$ cat config.mk
export PLATFORM = asap7
export DESIGN_NAME = alu_issue_flat
export DESIGN_NICKNAME = d
export VERILOG_FILES = /design/src/rtl/alu_issue_if.sv /design/src/rtl/alu_issue.sv /design/src/flat_wrapper.sv
export SDC_FILE = /design/constraint.sdc
export NUM_CORES = 2
export LEC_CHECK = 0
export ABC_AREA = 1
export BUFFER_PORTS_ARGS = -buffer_cell BUFx4_ASAP7_75t_R
export CAP_MARGIN = 15
export CELL_PAD_IN_SITES_DETAIL_PLACEMENT = 0
export CELL_PAD_IN_SITES_GLOBAL_PLACEMENT = 1
export CORE_UTILIZATION = 40
export CORNER = TC
export CTS_BUF_LIST = BUFx16f_ASAP7_75t_R
export CTS_CLUSTER_SIZE = 30
export DETAILED_ROUTE_END_ITERATION = 16
export PLACE_DENSITY = 0.7
export SKIP_CTS_REPAIR_TIMING = 1
export SLEW_MARGIN = 15
export SYNTH_ARGS = -nofsm -noshare
export SYNTH_HDL_FRONTEND = slang
export SYNTH_SLANG_ARGS = --single-unit
$ cat constraint.sdc
# times in ps, capacitances in fF
create_clock -name i_clk -period 476 [get_ports i_clk]
set_input_delay 95.2 -clock i_clk [delete_from_list [all_inputs] [get_ports i_clk]]
set_output_delay 95.2 -clock i_clk [all_outputs]
set_load 5 [all_outputs]
$ cat src/rtl/alu_issue_if.sv
// Purpose: bundles the instruction, ALU, writeback, status and debug signals of alu_issue.
// Latency: none, wiring only.
// Backpressure: instruction side is valid/ready; the ALU side is a valid strobe with no ready.
// Ports (seen from the slave = alu_issue):
//   i_instr_valid/o_instr_ready/i_instr  instruction offer and accept
//   o_alu_op/o_alu_operand0/1            ALU request (steady during EXECUTE)
//   i_alu_valid/i_alu_result             ALU response
//   o_wb_valid/o_wb_rd/o_wb_data         one-cycle writeback strobe
//   o_illegal/o_fault                    one-cycle status pulses
//   i_dbg_addr/o_dbg_data                combinational register-file read
interface alu_issue_if;
  logic        i_instr_valid;
  logic        o_instr_ready;
  logic [31:0] i_instr;
  logic [2:0]  o_alu_op;
  logic [31:0] o_alu_operand0;
  logic [31:0] o_alu_operand1;
  logic        i_alu_valid;
  logic [31:0] i_alu_result;
  logic        o_wb_valid;
  logic [4:0]  o_wb_rd;
  logic [31:0] o_wb_data;
  logic        o_illegal;
  logic        o_fault;
  logic [4:0]  i_dbg_addr;
  logic [31:0] o_dbg_data;

  modport slave (
    input  i_instr_valid, i_instr, i_alu_valid, i_alu_result, i_dbg_addr,
    output o_instr_ready, o_alu_op, o_alu_operand0, o_alu_operand1,
           o_wb_valid, o_wb_rd, o_wb_data, o_illegal, o_fault, o_dbg_data
  );

  modport master (
    output i_instr_valid, i_instr, i_alu_valid, i_alu_result, i_dbg_addr,
    input  o_instr_ready, o_alu_op, o_alu_operand0, o_alu_operand1,
           o_wb_valid, o_wb_rd, o_wb_data, o_illegal, o_fault, o_dbg_data
  );
endinterface

$ cat src/rtl/alu_issue.sv
// Purpose: single-issue RV32I ALU sequencer (ADD/SUB/XOR/AND/SRA and immediates) with a 32x32 register file.
// Latency: accept on edge N, DECODE N+1, EXECUTE N+2 (or longer while the ALU stalls), WRITEBACK N+3, ready N+4.
// Backpressure: o_instr_ready only in IDLE; ALU stalls are tolerated up to TIMEOUT EXECUTE cycles, then o_fault.
// Ports: i_clk, i_rst_n (async active-low) plus the alu_issue_if slave modport (see rtl/alu_issue_if.sv).
module alu_issue #(
  parameter int TIMEOUT = 7  // 1..15 EXECUTE cycles without i_alu_valid before faulting
) (
  input  logic        i_clk,
  input  logic        i_rst_n,
  alu_issue_if.slave  bus
);

  localparam logic [2:0] OP_IDLE = 3'b000;
  localparam logic [2:0] OP_ADD  = 3'b001;
  localparam logic [2:0] OP_SUB  = 3'b010;
  localparam logic [2:0] OP_XOR  = 3'b011;
  localparam logic [2:0] OP_AND  = 3'b100;
  localparam logic [2:0] OP_SRA  = 3'b101;

  localparam logic [6:0] OPC_R = 7'b0110011;
  localparam logic [6:0] OPC_I = 7'b0010011;

  localparam logic [3:0] WAIT_LAST = 4'(TIMEOUT - 1);

  typedef enum logic [1:0] {
    S_IDLE      = 2'd0,
    S_DECODE    = 2'd1,
    S_EXECUTE   = 2'd2,
    S_WRITEBACK = 2'd3
  } state_t;

  state_t      r_state;
  state_t      w_next;

  logic [31:0] r_instr;
  logic [2:0]  r_alu_op;
  logic [31:0] r_op0;
  logic [31:0] r_op1;
  logic [3:0]  r_wait_cnt;
  logic        r_wb_valid;
  logic [4:0]  r_wb_rd;
  logic [31:0] r_wb_data;
  logic        r_illegal;
  logic        r_fault;
  logic [31:0] r_rf [32];

  // instruction fields
  logic [6:0]  w_opcode;
  logic [4:0]  w_rd;
  logic [2:0]  w_funct3;
  logic [4:0]  w_rs1;
  logic [4:0]  w_rs2;
  logic [6:0]  w_funct7;
  logic [31:0] w_rs1_val;
  logic [31:0] w_rs2_val;
  logic [31:0] w_imm;

  logic        w_dec_legal;
  logic [2:0]  w_dec_op;
  logic [31:0] w_dec_op1;

  logic        w_accept;
  logic        w_timeout;

  assign w_opcode = r_instr[6:0];
  assign w_rd     = r_instr[11:7];
  assign w_funct3 = r_instr[14:12];
  assign w_rs1    = r_instr[19:15];
  assign w_rs2    = r_instr[24:20];
  assign w_funct7 = r_instr[31:25];

  // x0 is never written, so r_rf[0] always holds zero
  assign w_rs1_val = r_rf[w_rs1];
  assign w_rs2_val = r_rf[w_rs2];
  assign w_imm     = {{20{r_instr[31]}}, r_instr[31:20]};

  // Ready is forced low while reset is held, even though the state already reads IDLE.
  assign bus.o_instr_ready = (r_state == S_IDLE) && i_rst_n;
  assign w_accept          = bus.i_instr_valid && bus.o_instr_ready;
  assign w_timeout         = (r_wait_cnt == WAIT_LAST);

  // ALU request is only visible during EXECUTE so the ALU sees a clean idle bus otherwise.
  assign bus.o_alu_op       = (r_state == S_EXECUTE) ? r_alu_op : OP_IDLE;
  assign bus.o_alu_operand0 = (r_state == S_EXECUTE) ? r_op0 : 32'd0;
  assign bus.o_alu_operand1 = (r_state == S_EXECUTE) ? r_op1 : 32'd0;

  assign bus.o_wb_valid = r_wb_valid;
  assign bus.o_wb_rd    = r_wb_rd;
  assign bus.o_wb_data  = r_wb_data;
  assign bus.o_illegal  = r_illegal;
  assign bus.o_fault    = r_fault;

  // Debug read sees the array directly, so a register being written shows its old value until the edge.
  assign bus.o_dbg_data = (bus.i_dbg_addr == 5'd0) ? 32'd0 : r_rf[bus.i_dbg_addr];

  // Decoder: works on the latched instruction, only consumed in DECODE.
  always_comb begin
    w_dec_legal = 1'b0;
    w_dec_op    = OP_IDLE;
    w_dec_op1   = w_rs2_val;
    case (w_opcode)
      OPC_R: begin
        w_dec_op1 = w_rs2_val;
        case ({w_funct7, w_funct3})
          10'b0000000_000: begin w_dec_legal = 1'b1; w_dec_op = OP_ADD; end
          10'b0100000_000: begin w_dec_legal = 1'b1; w_dec_op = OP_SUB; end
          10'b0000000_100: begin w_dec_legal = 1'b1; w_dec_op = OP_XOR; end
          10'b0000000_111: begin w_dec_legal = 1'b1; w_dec_op = OP_AND; end
          10'b0100000_101: begin
            w_dec_legal = 1'b1;
            w_dec_op    = OP_SRA;
            w_dec_op1   = {27'd0, w_rs2_val[4:0]};
          end
          default: ;
        endcase
      end
      OPC_I: begin
        w_dec_op1 = w_imm;
        case (w_funct3)
          3'b000: begin w_dec_legal = 1'b1; w_dec_op = OP_ADD; end
          3'b100: begin w_dec_legal = 1'b1; w_dec_op = OP_XOR; end
          3'b111: begin w_dec_legal = 1'b1; w_dec_op = OP_AND; end
          3'b101: begin
            if (w_funct7 == 7'b0100000) begin
              w_dec_legal = 1'b1;
              w_dec_op    = OP_SRA;
              w_dec_op1   = {27'd0, r_instr[24:20]};
            end
          end
          default: ;
        endcase
      end
      default: ;
    endcase
  end

  // FSM state register
  always_ff @(posedge i_clk or negedge i_rst_n) begin
    if (!i_rst_n) begin
      r_state <= S_IDLE;
    end else begin
      r_state <= w_next;
    end
  end

  // FSM next state
  always_comb begin
    w_next = r_state;
    case (r_state)
      S_IDLE: begin
        if (w_accept) w_next = S_DECODE;
      end
      S_DECODE: begin
        w_next = w_dec_legal ? S_EXECUTE : S_IDLE;
      end
      S_EXECUTE: begin
        if (bus.i_alu_valid)  w_next = S_WRITEBACK;
        else if (w_timeout)   w_next = S_IDLE;
      end
      S_WRITEBACK: begin
        w_next = S_IDLE;
      end
      default: w_next = S_IDLE;
    endcase
  end

  // Datapath, pulses and register file
  always_ff @(posedge i_clk or negedge i_rst_n) begin
    if (!i_rst_n) begin
      r_instr    <= '0;
      r_alu_op   <= OP_IDLE;
      r_op0      <= '0;
      r_op1      <= '0;
      r_wait_cnt <= '0;
      r_wb_valid <= 1'b0;
      r_wb_rd    <= '0;
      r_wb_data  <= '0;
      r_illegal  <= 1'b0;
      r_fault    <= 1'b0;
      for (int i = 0; i < 32; i++) r_rf[i] <= '0;
    end else begin
      // pulses last exactly one cycle unless re-armed below
      r_wb_valid <= 1'b0;
      r_illegal  <= 1'b0;
      r_fault    <= 1'b0;
      case (r_state)
        S_IDLE: begin
          if (w_accept) r_instr <= bus.i_instr;
        end
        S_DECODE: begin
          if (w_dec_legal) begin
            r_alu_op   <= w_dec_op;
            r_op0      <= w_rs1_val;
            r_op1      <= w_dec_op1;
            r_wait_cnt <= '0;
          end else begin
            r_illegal <= 1'b1;
          end
        end
        S_EXECUTE: begin
          if (bus.i_alu_valid) begin
            r_wb_valid <= 1'b1;
            r_wb_rd    <= w_rd;
            r_wb_data  <= bus.i_alu_result;
          end else if (w_timeout) begin
            r_fault <= 1'b1;
          end else begin
            r_wait_cnt <= r_wait_cnt + 4'd1;
          end
        end
        S_WRITEBACK: begin
          if (r_wb_rd != 5'd0) r_rf[r_wb_rd] <= r_wb_data;
        end
        default: ;
      endcase
    end
  end

endmodule
$ cat src/flat_wrapper.sv
// flat-port wrapper written by rule: the top's interface ports become plain ports
module alu_issue_flat 
#(
  parameter int TIMEOUT = 7                                                             
)
  (i_clk, i_rst_n, bus_i_instr_valid, bus_i_instr, bus_i_alu_valid, bus_i_alu_result, bus_i_dbg_addr, bus_o_instr_ready, bus_o_alu_op, bus_o_alu_operand0, bus_o_alu_operand1, bus_o_wb_valid, bus_o_wb_rd, bus_o_wb_data, bus_o_illegal, bus_o_fault, bus_o_dbg_data);
  alu_issue_if bus_i ();
  input  logic i_clk;
  input  logic i_rst_n;
  input wire logic [$bits(bus_i.i_instr_valid)-1:0] bus_i_instr_valid;
  input wire logic [$bits(bus_i.i_instr)-1:0] bus_i_instr;
  input wire logic [$bits(bus_i.i_alu_valid)-1:0] bus_i_alu_valid;
  input wire logic [$bits(bus_i.i_alu_result)-1:0] bus_i_alu_result;
  input wire logic [$bits(bus_i.i_dbg_addr)-1:0] bus_i_dbg_addr;
  output wire logic [$bits(bus_i.o_instr_ready)-1:0] bus_o_instr_ready;
  output wire logic [$bits(bus_i.o_alu_op)-1:0] bus_o_alu_op;
  output wire logic [$bits(bus_i.o_alu_operand0)-1:0] bus_o_alu_operand0;
  output wire logic [$bits(bus_i.o_alu_operand1)-1:0] bus_o_alu_operand1;
  output wire logic [$bits(bus_i.o_wb_valid)-1:0] bus_o_wb_valid;
  output wire logic [$bits(bus_i.o_wb_rd)-1:0] bus_o_wb_rd;
  output wire logic [$bits(bus_i.o_wb_data)-1:0] bus_o_wb_data;
  output wire logic [$bits(bus_i.o_illegal)-1:0] bus_o_illegal;
  output wire logic [$bits(bus_i.o_fault)-1:0] bus_o_fault;
  output wire logic [$bits(bus_i.o_dbg_data)-1:0] bus_o_dbg_data;
  assign bus_i.i_instr_valid = bus_i_instr_valid;
  assign bus_i.i_instr = bus_i_instr;
  assign bus_i.i_alu_valid = bus_i_alu_valid;
  assign bus_i.i_alu_result = bus_i_alu_result;
  assign bus_i.i_dbg_addr = bus_i_dbg_addr;
  assign bus_o_instr_ready = bus_i.o_instr_ready;
  assign bus_o_alu_op = bus_i.o_alu_op;
  assign bus_o_alu_operand0 = bus_i.o_alu_operand0;
  assign bus_o_alu_operand1 = bus_i.o_alu_operand1;
  assign bus_o_wb_valid = bus_i.o_wb_valid;
  assign bus_o_wb_rd = bus_i.o_wb_rd;
  assign bus_o_wb_data = bus_i.o_wb_data;
  assign bus_o_illegal = bus_i.o_illegal;
  assign bus_o_fault = bus_i.o_fault;
  assign bus_o_dbg_data = bus_i.o_dbg_data;
  alu_issue #(.TIMEOUT(TIMEOUT)) u_core (.i_clk(i_clk), .i_rst_n(i_rst_n), .bus(bus_i));
endmodule
$ cat asap7_excerpts/config.mk
# Some lines of asap7/config.mk
# A value set with ?= is a default, which the design's own settings replace.
export DONT_USE_CELLS          = *x1p*_ASAP7* *xp*_ASAP7*
export DONT_USE_CELLS          += SDF* ICG*
export PLACE_DENSITY ?= 0.60
export MIN_ROUTING_LAYER       ?= M2
export MIN_CLK_ROUTING_LAYER   ?= M4
export MAX_ROUTING_LAYER       ?= M7
$ cat asap7_excerpts/tech.lef
# Some lines of asap7/lef/asap7_tech_1x_201209.lef
LAYER M1
  TYPE ROUTING ;
  DIRECTION VERTICAL ;
  PITCH 0.036 ;
  WIDTH 0.018 ;
END M1
LAYER M2
  TYPE ROUTING ;
  DIRECTION HORIZONTAL ;
  WIDTH 0.018 ;
  PITCH 0.045 0.036 ;
END M2
LAYER M3
  TYPE ROUTING ;
  DIRECTION VERTICAL ;
  PITCH 0.036 ;
  WIDTH 0.018 ;
END M3
LAYER M4
  TYPE ROUTING ;
  DIRECTION HORIZONTAL ;
  PITCH 0.048 ;
  WIDTH 0.024 ;
END M4
LAYER M5
  TYPE ROUTING ;
  DIRECTION VERTICAL ;
  PITCH 0.048 ;
  WIDTH 0.024 ;
END M5
LAYER M6
  TYPE ROUTING ;
  DIRECTION HORIZONTAL ;
  PITCH 0.064 ;
  WIDTH 0.032 ;
END M6
LAYER M7
  TYPE ROUTING ;
  DIRECTION VERTICAL ;
  PITCH 0.064 ;
  WIDTH 0.032 ;
  TYPE ROUTING ;
  DIRECTION VERTICAL ;
END M7
# Some lines of asap7/lef/asap7sc7p5t_28_R_1x_220121a.lef
SITE asap7sc7p5t
  CLASS CORE ;
  SIZE 0.054 BY 0.270 ;
END asap7sc7p5t
$ cat asap7_excerpts/setRC.tcl
# Some lines of asap7/setRC.tcl
# kohm/um and fF/um, for estimates until the routed wires are extracted.
set_layer_rc -layer M2 -resistance 4.62311E-02 -capacitance 1.84542E-01
set_layer_rc -layer M3 -resistance 3.63251E-02 -capacitance 1.53955E-01
set_layer_rc -layer M4 -resistance 2.03083E-02 -capacitance 1.89434E-01
set_layer_rc -layer M5 -resistance 1.93005E-02 -capacitance 1.71593E-01
set_layer_rc -layer M6 -resistance 1.18619E-02 -capacitance 1.76146E-01
set_layer_rc -layer M7 -resistance 1.25311E-02 -capacitance 1.47030E-01
set_wire_rc -signal -resistance 3.23151E-02 -capacitance 1.73323E-01
set_wire_rc -clock -resistance 5.13971E-02 -capacitance 1.44549E-01
$ cat asap7_excerpts/cells.lib
/* Parts of the Liberty data used for synthesis and timing (excerpt, values as in the source).
   Cells: for some kinds of gate, the type with the most instances after synthesis. It also covers
   part of the worst setup path after layout. Delay tables are given for some arcs of that path. All
   files have the units and conditions of the first. Everything else is left out. */
/* asap7/lib/NLDM/asap7sc7p5t_AO_RVT_TT_nldm_211120.lib.gz */
library (asap7sc7p5t_AO_RVT_TT_nldm_211120) {
  delay_model : table_lookup;
  capacitive_load_unit (1,ff);
  leakage_power_unit : "1pW";
  time_unit : "1ps";
  voltage_unit : "1V";
  nom_temperature : 25;
  nom_voltage : 0.7;
  operating_conditions (PVT_0P7V_25C) {
    process : 1;
    temperature : 25;
    voltage : 0.7;
  }
  lu_table_template (delay_template_7x7_x1) {
    variable_1 : input_net_transition;
    variable_2 : total_output_net_capacitance;
  }
  cell (AO21x1_ASAP7_75t_R) {
    area : 0.08748;
    leakage_power () {
      value : 121.333;
    }
    pin (Y) {
      direction : output;
      function : "(A1 * A2) + (B)";
      timing () {
        related_pin : "A1";
        timing_sense : positive_unate;
        timing_type : combinational;
        cell_fall (delay_template_7x7_x1) {
          index_1 ("5, 10, 20, 40, 80, 160, 320");
          index_2 ("0.72, 1.44, 2.88, 5.76, 11.52, 23.04, 46.08");
          values ( \
            "19.7031, 22.7409, 27.9998, 37.6705, 56.4655, 93.8288, 168.438", \
            "21.1685, 24.2102, 29.479, 39.152, 57.9507, 95.3155, 169.927", \
            "24.4273, 27.4572, 32.7291, 42.4191, 61.2048, 98.5724, 173.187", \
            "29.9196, 33.0527, 38.3962, 48.1216, 66.9248, 104.294, 178.916", \
            "37.4254, 40.6912, 46.1233, 55.9614, 74.99, 112.415, 187.007", \
            "47.9508, 51.4268, 57.055, 66.9553, 86.0345, 123.617, 198.318", \
            "62.997, 66.9094, 72.9047, 83.1086, 101.932, 139.464, 214.216" \
          );
        }
      }
    }
    pin (A1) {
      direction : input;
      capacitance : 0.556025;
    }
    pin (A2) {
      direction : input;
      capacitance : 0.57002;
    }
    pin (B) {
      direction : input;
      capacitance : 0.570737;
    }
  }
}
/* asap7/lib/NLDM/asap7sc7p5t_INVBUF_RVT_TT_nldm_220122.lib.gz */
library (asap7sc7p5t_INVBUF_RVT_TT_nldm_211120) {
  lu_table_template (delay_template_7x7_x1) {
    variable_1 : input_net_transition;
    variable_2 : total_output_net_capacitance;
  }
  cell (BUFx2_ASAP7_75t_R) {
    area : 0.0729;
    leakage_power () {
      value : 136.426;
    }
    pin (Y) {
      direction : output;
      function : "A";
    }
    pin (A) {
      direction : input;
      capacitance : 0.534279;
    }
  }
  cell (BUFx4_ASAP7_75t_R) {
    area : 0.10206;
    pin (Y) {
      direction : output;
      function : "A";
      timing () {
        related_pin : "A";
        timing_sense : positive_unate;
        timing_type : combinational;
        cell_rise (delay_template_7x7_x1) {
          index_1 ("5, 10, 20, 40, 80, 160, 320");
          index_2 ("2.88, 5.76, 11.52, 23.04, 46.08, 92.16, 184.32");
          values ( \
            "23.7587, 27.5835, 34.109, 46.0553, 69.2477, 115.287, 207.132", \
            "25.4088, 29.4016, 35.8348, 47.7925, 71.0026, 117.017, 208.998", \
            "28.9771, 32.7854, 39.2986, 51.2578, 74.4463, 120.468, 212.361", \
            "35.6106, 39.4194, 45.9622, 57.8366, 80.9503, 126.823, 218.753", \
            "45.6689, 49.6695, 56.3117, 68.2579, 91.2404, 137.248, 229.125", \
            "59.2667, 63.6185, 70.3686, 82.6114, 105.562, 151.419, 242.973", \
            "76.7032, 81.6944, 89.2514, 101.57, 124.54, 170.265, 262.29" \
          );
        }
      }
    }
    pin (A) {
      direction : input;
      capacitance : 0.538751;
    }
  }
}
/* asap7/lib/NLDM/asap7sc7p5t_OA_RVT_TT_nldm_211120.lib.gz */
library (asap7sc7p5t_OA_RVT_TT_nldm_211120) {
  cell (OA21x2_ASAP7_75t_R) {
    area : 0.10206;
    leakage_power () {
      value : 177.822;
    }
    pin (Y) {
      direction : output;
      function : "(A1 * B) + (A2 * B)";
    }
    pin (A1) {
      direction : input;
      capacitance : 0.554684;
    }
    pin (A2) {
      direction : input;
      capacitance : 0.584891;
    }
    pin (B) {
      direction : input;
      capacitance : 0.572654;
    }
  }
}
/* asap7/lib/NLDM/asap7sc7p5t_SEQ_RVT_TT_nldm_220123.lib */
library (asap7sc7p5t_SEQ_RVT_TT_nldm_220123) {
  cell (DFFASRHQNx1_ASAP7_75t_R) {
    area : 0.37908;
    leakage_power () {
      value : 288.555;
    }
    pin (QN) {
      direction : output;
      function : "IQN";
    }
    pin (CLK) {
      direction : input;
      capacitance : 0.462899;
    }
    pin (D) {
      direction : input;
      capacitance : 0.561679;
    }
    pin (RESETN) {
      direction : input;
      capacitance : 0.73979;
    }
    pin (SETN) {
      direction : input;
      capacitance : 1.07945;
    }
    ff (IQN,IQNN) {
      clear : "!SETN";
      clocked_on : "CLK";
      next_state : "!D";
      preset : "!RESETN";
    }
  }
}
/* asap7/lib/NLDM/asap7sc7p5t_SIMPLE_RVT_TT_nldm_211120.lib.gz */
library (asap7sc7p5t_SIMPLE_RVT_TT_nldm_211120) {
  lu_table_template (delay_template_7x7_x1) {
    variable_1 : input_net_transition;
    variable_2 : total_output_net_capacitance;
  }
  cell (NAND2x1_ASAP7_75t_R) {
    area : 0.08748;
    pin (Y) {
      direction : output;
      function : "(!A) + (!B)";
      timing () {
        related_pin : "A";
        timing_sense : negative_unate;
        timing_type : combinational;
        cell_rise (delay_template_7x7_x1) {
          index_1 ("5, 10, 20, 40, 80, 160, 320");
          index_2 ("0.72, 1.44, 2.88, 5.76, 11.52, 23.04, 46.08");
          values ( \
            "10.3771, 13.3413, 19.1228, 30.5845, 53.379, 98.8811, 189.833", \
            "12.0925, 15.154, 20.9162, 32.3863, 55.2153, 100.62, 191.583", \
            "15.7507, 18.7545, 24.5881, 36.0576, 58.8838, 104.254, 195.214", \
            "21.3315, 25.3203, 32.1452, 43.7216, 66.2966, 111.945, 202.613", \
            "29.1912, 34.8475, 43.9521, 58.3469, 81.6269, 126.7, 217.199", \
            "40.4332, 48.1528, 60.5689, 80.4883, 110.823, 157.212, 247.532", \
            "57.4361, 67.6185, 84.5849, 111.54, 153.242, 214.379, 309.309" \
          );
        }
      }
    }
    pin (A) {
      direction : input;
      capacitance : 0.990183;
    }
    pin (B) {
      direction : input;
      capacitance : 0.990331;
    }
  }
  cell (NOR2x1_ASAP7_75t_R) {
    area : 0.08748;
    leakage_power () {
      value : 82.0628;
    }
    pin (Y) {
      direction : output;
      function : "(!A * !B)";
    }
    pin (A) {
      direction : input;
      capacitance : 1.00136;
    }
    pin (B) {
      direction : input;
      capacitance : 1.01718;
    }
  }
}
; ---- Use of the excerpt's cells after synthesis
[synth_cell_usage]
columns = cell_type, n, total_area_um2
row1 = AO21x1, 2163, 189.219
row2 = DFFASRHQNx1, 1137, 431.014
row3 = NOR2x1, 1098, 96.053
row4 = OA21x2, 1014, 103.489
row5 = BUFx2, 917, 66.849
row6 = NAND2x1, 543, 47.502
row7 = BUFx4, 12, 1.225
row8 = other types (26), 2937, 284.500
row9 = total, 9821, 1219.850

; ---- Cell delays on the worst setup path of the routed design
; Extracted parasitics: loads include the wires, and delays are computed at the effective capacitance, not at the whole load.
[layout_path_start]
kind = input -> output
input_arrival_ps = 95.2
[layout_path_arcs]
columns = cell_type, arc, edge_in_out, input_wire_delay_ps, in_slew_ps, fanout, load_fF, arc_delay_ps
row1 = BUFx8, A -> Y, rise -> rise, 0.1, 0.2, 5, 11.28, 22.4
row2 = INVx4, A -> Y, rise -> fall, 6.4, 29.1, 5, 9.04, 17.3
row3 = BUFx12f, A -> Y, fall -> fall, 2.9, 25.6, 24, 32.76, 24.1
row4 = BUFx12f, A -> Y, fall -> fall, 30.0, 96.1, 8, 7.86, 38.5
row5 = AO21x1, B -> Y, fall -> fall, 1.1, 14.3, 1, 0.72, 23.2
row6 = AO21x1, B -> Y, fall -> fall, 0.1, 11.2, 1, 0.65, 22.0
row7 = AO21x1, A2 -> Y, fall -> fall, 0.0, 10.3, 1, 0.94, 21.3
row8 = AO21x1, A2 -> Y, fall -> fall, 0.1, 12.9, 1, 0.58, 20.6
row9 = AO21x1, A1 -> Y, fall -> fall, 0.0, 9.9, 1, 1.97, 25.9
row10 = NAND2x1, A -> Y, fall -> rise, 0.5, 19.7, 1, 1.04, 16.9
row11 = BUFx4, A -> Y, rise -> rise, 0.2, 17.8, 1, 5.87, 31.3
[layout_path_end]
t_arrival_ps = 402.1
required_time_ps = 380.8
setup_slack_ps = -21.3

==> impl_metrics.py <==
metrics = {
    "detailed_routing": {
        "vias": 105766,
        "ant_nets": 0,
        "viasPerCell": 9.11,
        "drc": 0,
        "wl_per_cell_um": 4.06,
        "firstDrtPassIters": 4,
        "totalWireLength_um": 47100,
        "drt_first_iter_violations": 2732,
    },
    "clock_tree": {
        "cts_tree": "done",
        "cts_buffers": 76,
        "insertion_delay_ps": 111,
        "path_clk_slew_ps": 19,
        "cts-root-buf": "BUFx16f",
        "cts_buffer_depth": 4,
        "cts.sinks": 1137,
        "cts.htree.levels": 3,
    },
    "layout": {
        "num_antenna_cells": 0,
        "nNetsFinal": 11018,
        "mostFrequentLayoutCells": "AO21x1, DFFASRHQNx1, TIEHIx1, NOR2x1, OA21x2",
        "nFillCells": 15710,
        "fin_cells": 11613,
        "drive_gt1_frac": 0.209,
        "layout_commonest_cell": "AO21x1",
        "syn2layout_area_growth_pct": 10.7,
    },
    "critical_path": {
        "path_class": "in -> out",
        "worst_setup_path_end_kind": "primary output",
        "rr_endpoint": "u_core.r_rf[290]",
        "critPathArrivalTime_ps": 402,
        "r2r_start": "u_core.r_state[1]",
        "cp_max_fo": 24,
        "r2r_cells": 8,
        "r2r_slack_ps": 15,
        "cp-start-kind": "input port",
        "critPathRequiredTime_ps": 381,
    },
    "grt": {
        "first_global_vias": 86265,
        "track_usage": 0.166,
        "overflow": 0,
        "grt_pass1_wl_um": 63800,
        "grt_max_degree": 119,
    },
    "yosys": {
        "synthDistinctLibCells": 33,
        "synth-seq-cells": 1137,
        "synthTopCellsByArea": "DFFASRHQNx1, AO21x1, OA21x2",
        "syn-cell-area_sq_mm": 0.00122,
        "synth_cells": 9821,
        "synth_top_area_share": 0.353,
        "avgSynthCellArea_sq_um": 0.124,
        "ys_warn_count": 1,
        "synth_top_cell_by_area": "DFFASRHQNx1",
        "yosysSeqAreaShare": 0.353,
    },
    "placed_design": {
        "pre_cts_ws_ps": -18.6,
        "portBuffers": 212,
        "dpl.hpwl_um": 31800,
        "dp.cells": 11416,
        "gp_congestion": 0.627,
    },
    "worst_hold_path": {
        "hp-start": "bus_i_instr[29]",
        "holdPathStages": 2,
        "hp-class": "in -> reg",
        "hold_end": "u_core.r_instr[29]",
    },
    "timing": {
        "max_slew_margin": -0.186,
        "worst_clock_skew_ps": 12.1,
        "finalCriticalPeriod_ps": 497,
        "tightest_slew_ps": 380,
        "fmax_mhz": 2010,
        "tns_ps": -226,
        "finalSetupViolations": 22,
        "min_period_over_period": 1.04,
        "maxSlewViolCount": 47,
        "layout_setup_ws_ps": -21.3,
        "final_hold_viol_count": 0,
        "grt_setup_unrepaired": "yes",
    },
    "die": {
        "core_area_sq_mm": 0.00304,
        "die-area_sq_mm": 0.00327,
        "die_h_um": 57.2,
        "row_count": 204,
        "initial_core_util": 0.401,
        "die_w_um": 57.2,
        "ios": 213,
    },
    "power_and_ir_drop": {
        "p_leak_nw": 1080,
        "irDropWorstVdd_v": 0.00510,
        "power_mw": 11.6,
        "p_per_area_mw_per_mm2": 8620,
    },
    "run": {
        "cap_violations": 0,
    },
    "status": {
        "violations": "max-slew violations, negative setup slack",
        "status": "finished with violations",
    },
}
-- flip-flops by register name, summed over array words and instances, names as in the netlist --
name,count
u_core.r_op0,32
u_core.r_alu_op,3
u_core.bus.o_fault,1
u_core.r_rf,992
u_core.bus.o_wb_rd,5
u_core.r_wait_cnt,4
u_core.r_instr,32
u_core.bus.o_illegal,1
u_core.bus.o_wb_data,32
u_core.r_op1,32
u_core.bus.o_wb_valid,1
u_core.r_state,2
-- critical path, stage by stage --
cell and delay, ps:
BUFx8 22, INVx4 17, BUFx12f 24, BUFx12f 38, AO21x1 23, AO21x1 22
AO21x1 21, AO21x1 21, AO21x1 26, NAND2x1 17, BUFx4 31
-- power by group --
part           total [mW]  switching, mW  internal (mW)  leakage, nW
logic                7.39           4.82           2.56          873
clock network        2.32           1.14           1.18         43.9
registers            1.93          0.153           1.78          161
total                11.6           6.12           5.52         1080
-- cells by family after synthesis --
| family | after synthesis | share of synthesized area |
|---|---|---|
| AOI/OAI and AO/OA | 4834 | 0.406 |
| buffers and inverters | 1746 | 0.0876 |
| DFF | 1137 | 0.353 |
| other | 1 | 0.0000359 |
| and+or+nand+nor | 2103 | 0.153 |
-- metrics by stage --
step | util | instance area (sq um) | hold slack [ps]
4_1_cts | 0.440 | 1340 | -40.0
3_5_place_dp | 0.431 | 1310 | 56.4
2_1_floorplan | - | 1270 | 54.7
6_report | 0.444 | 1350 | 11.5
5_1_grt | 0.444 | 1350 | 0.558
3_3_place_gp | 0.431 | 1310 | 56.6
-- routing by layer --
layer | vias to the layer above | routed length [um] | track usage
M7 | - | 64 | 0.00191
M6 | 6 | 8 | 0.000225
M5 | 10 | 1900 | 0.0409
M4 | 829 | 6840 | 0.0559
M3 | 9435 | 22600 | 0.337
M2 | 61153 | 15700 | 0.378
M1 | 34333 | - | -
-- synth_stat cells --
cell / number
AND4x1: 1
BUFx3: 27
AO22x1: 10
OAI21x1: 651
OR2x2: 20
NOR2x1: 1098
AND3x1: 175
BUFx2: 917
BUFx6f: 8
TIEHIx1: 1
AOI221x1: 42
AOI21x1: 756
NAND2x1: 543
BUFx4: 12
OAI22x1: 28
NOR3x1: 5
OA21x2: 1014
AO21x1: 2163
DFFASRHQNx1: 1137
NAND2x2: 13
AO32x1: 32
NAND3x1: 21
INVx2: 6
AOI22x1: 16
BUFx4f: 3
AOI211x1: 62
INVx1: 763
OR3x1: 76
AO221x1: 17
NOR2x2: 2
BUFx5: 10
AND2x2: 149
OA211x2: 43
-- how the worst max path moves through the flow --
stage | startpoint | end | slack, ps | cells after the start
6_report | bus_i_dbg_addr[1] | bus_o_dbg_data[25] | -21 | 11
5_1_grt | bus_i_dbg_addr[1] | bus_o_dbg_data[18] | -26 | 12
4_1_cts | u_core.r_rf[415] | bus_o_dbg_data[31] | -40 | 9
3_5_place_dp | bus_i_dbg_addr[1] | bus_o_dbg_data[31] | -19 | 12
3_3_place_gp | bus_i_dbg_addr[0] | bus_o_dbg_data[31] | -18 | 12
2_1_floorplan | bus_i_dbg_addr[0] | bus_o_dbg_data[4] | 32 | 10
-- layout make-up --
type                       count  area (sq um)  share of cell area
tap                          614          17.9              0.0133
inverter                     769          34.7              0.0257
sequential                  1137           431               0.319
clock buffer                  79          25.3              0.0188
clock inverter                53          3.51             0.00260
multi-input combinational   6937           683               0.506
tie                         1137          49.7              0.0368
timing repair buffer         887           105              0.0780
Note: power is estimated with default switching activity, not from simulation.
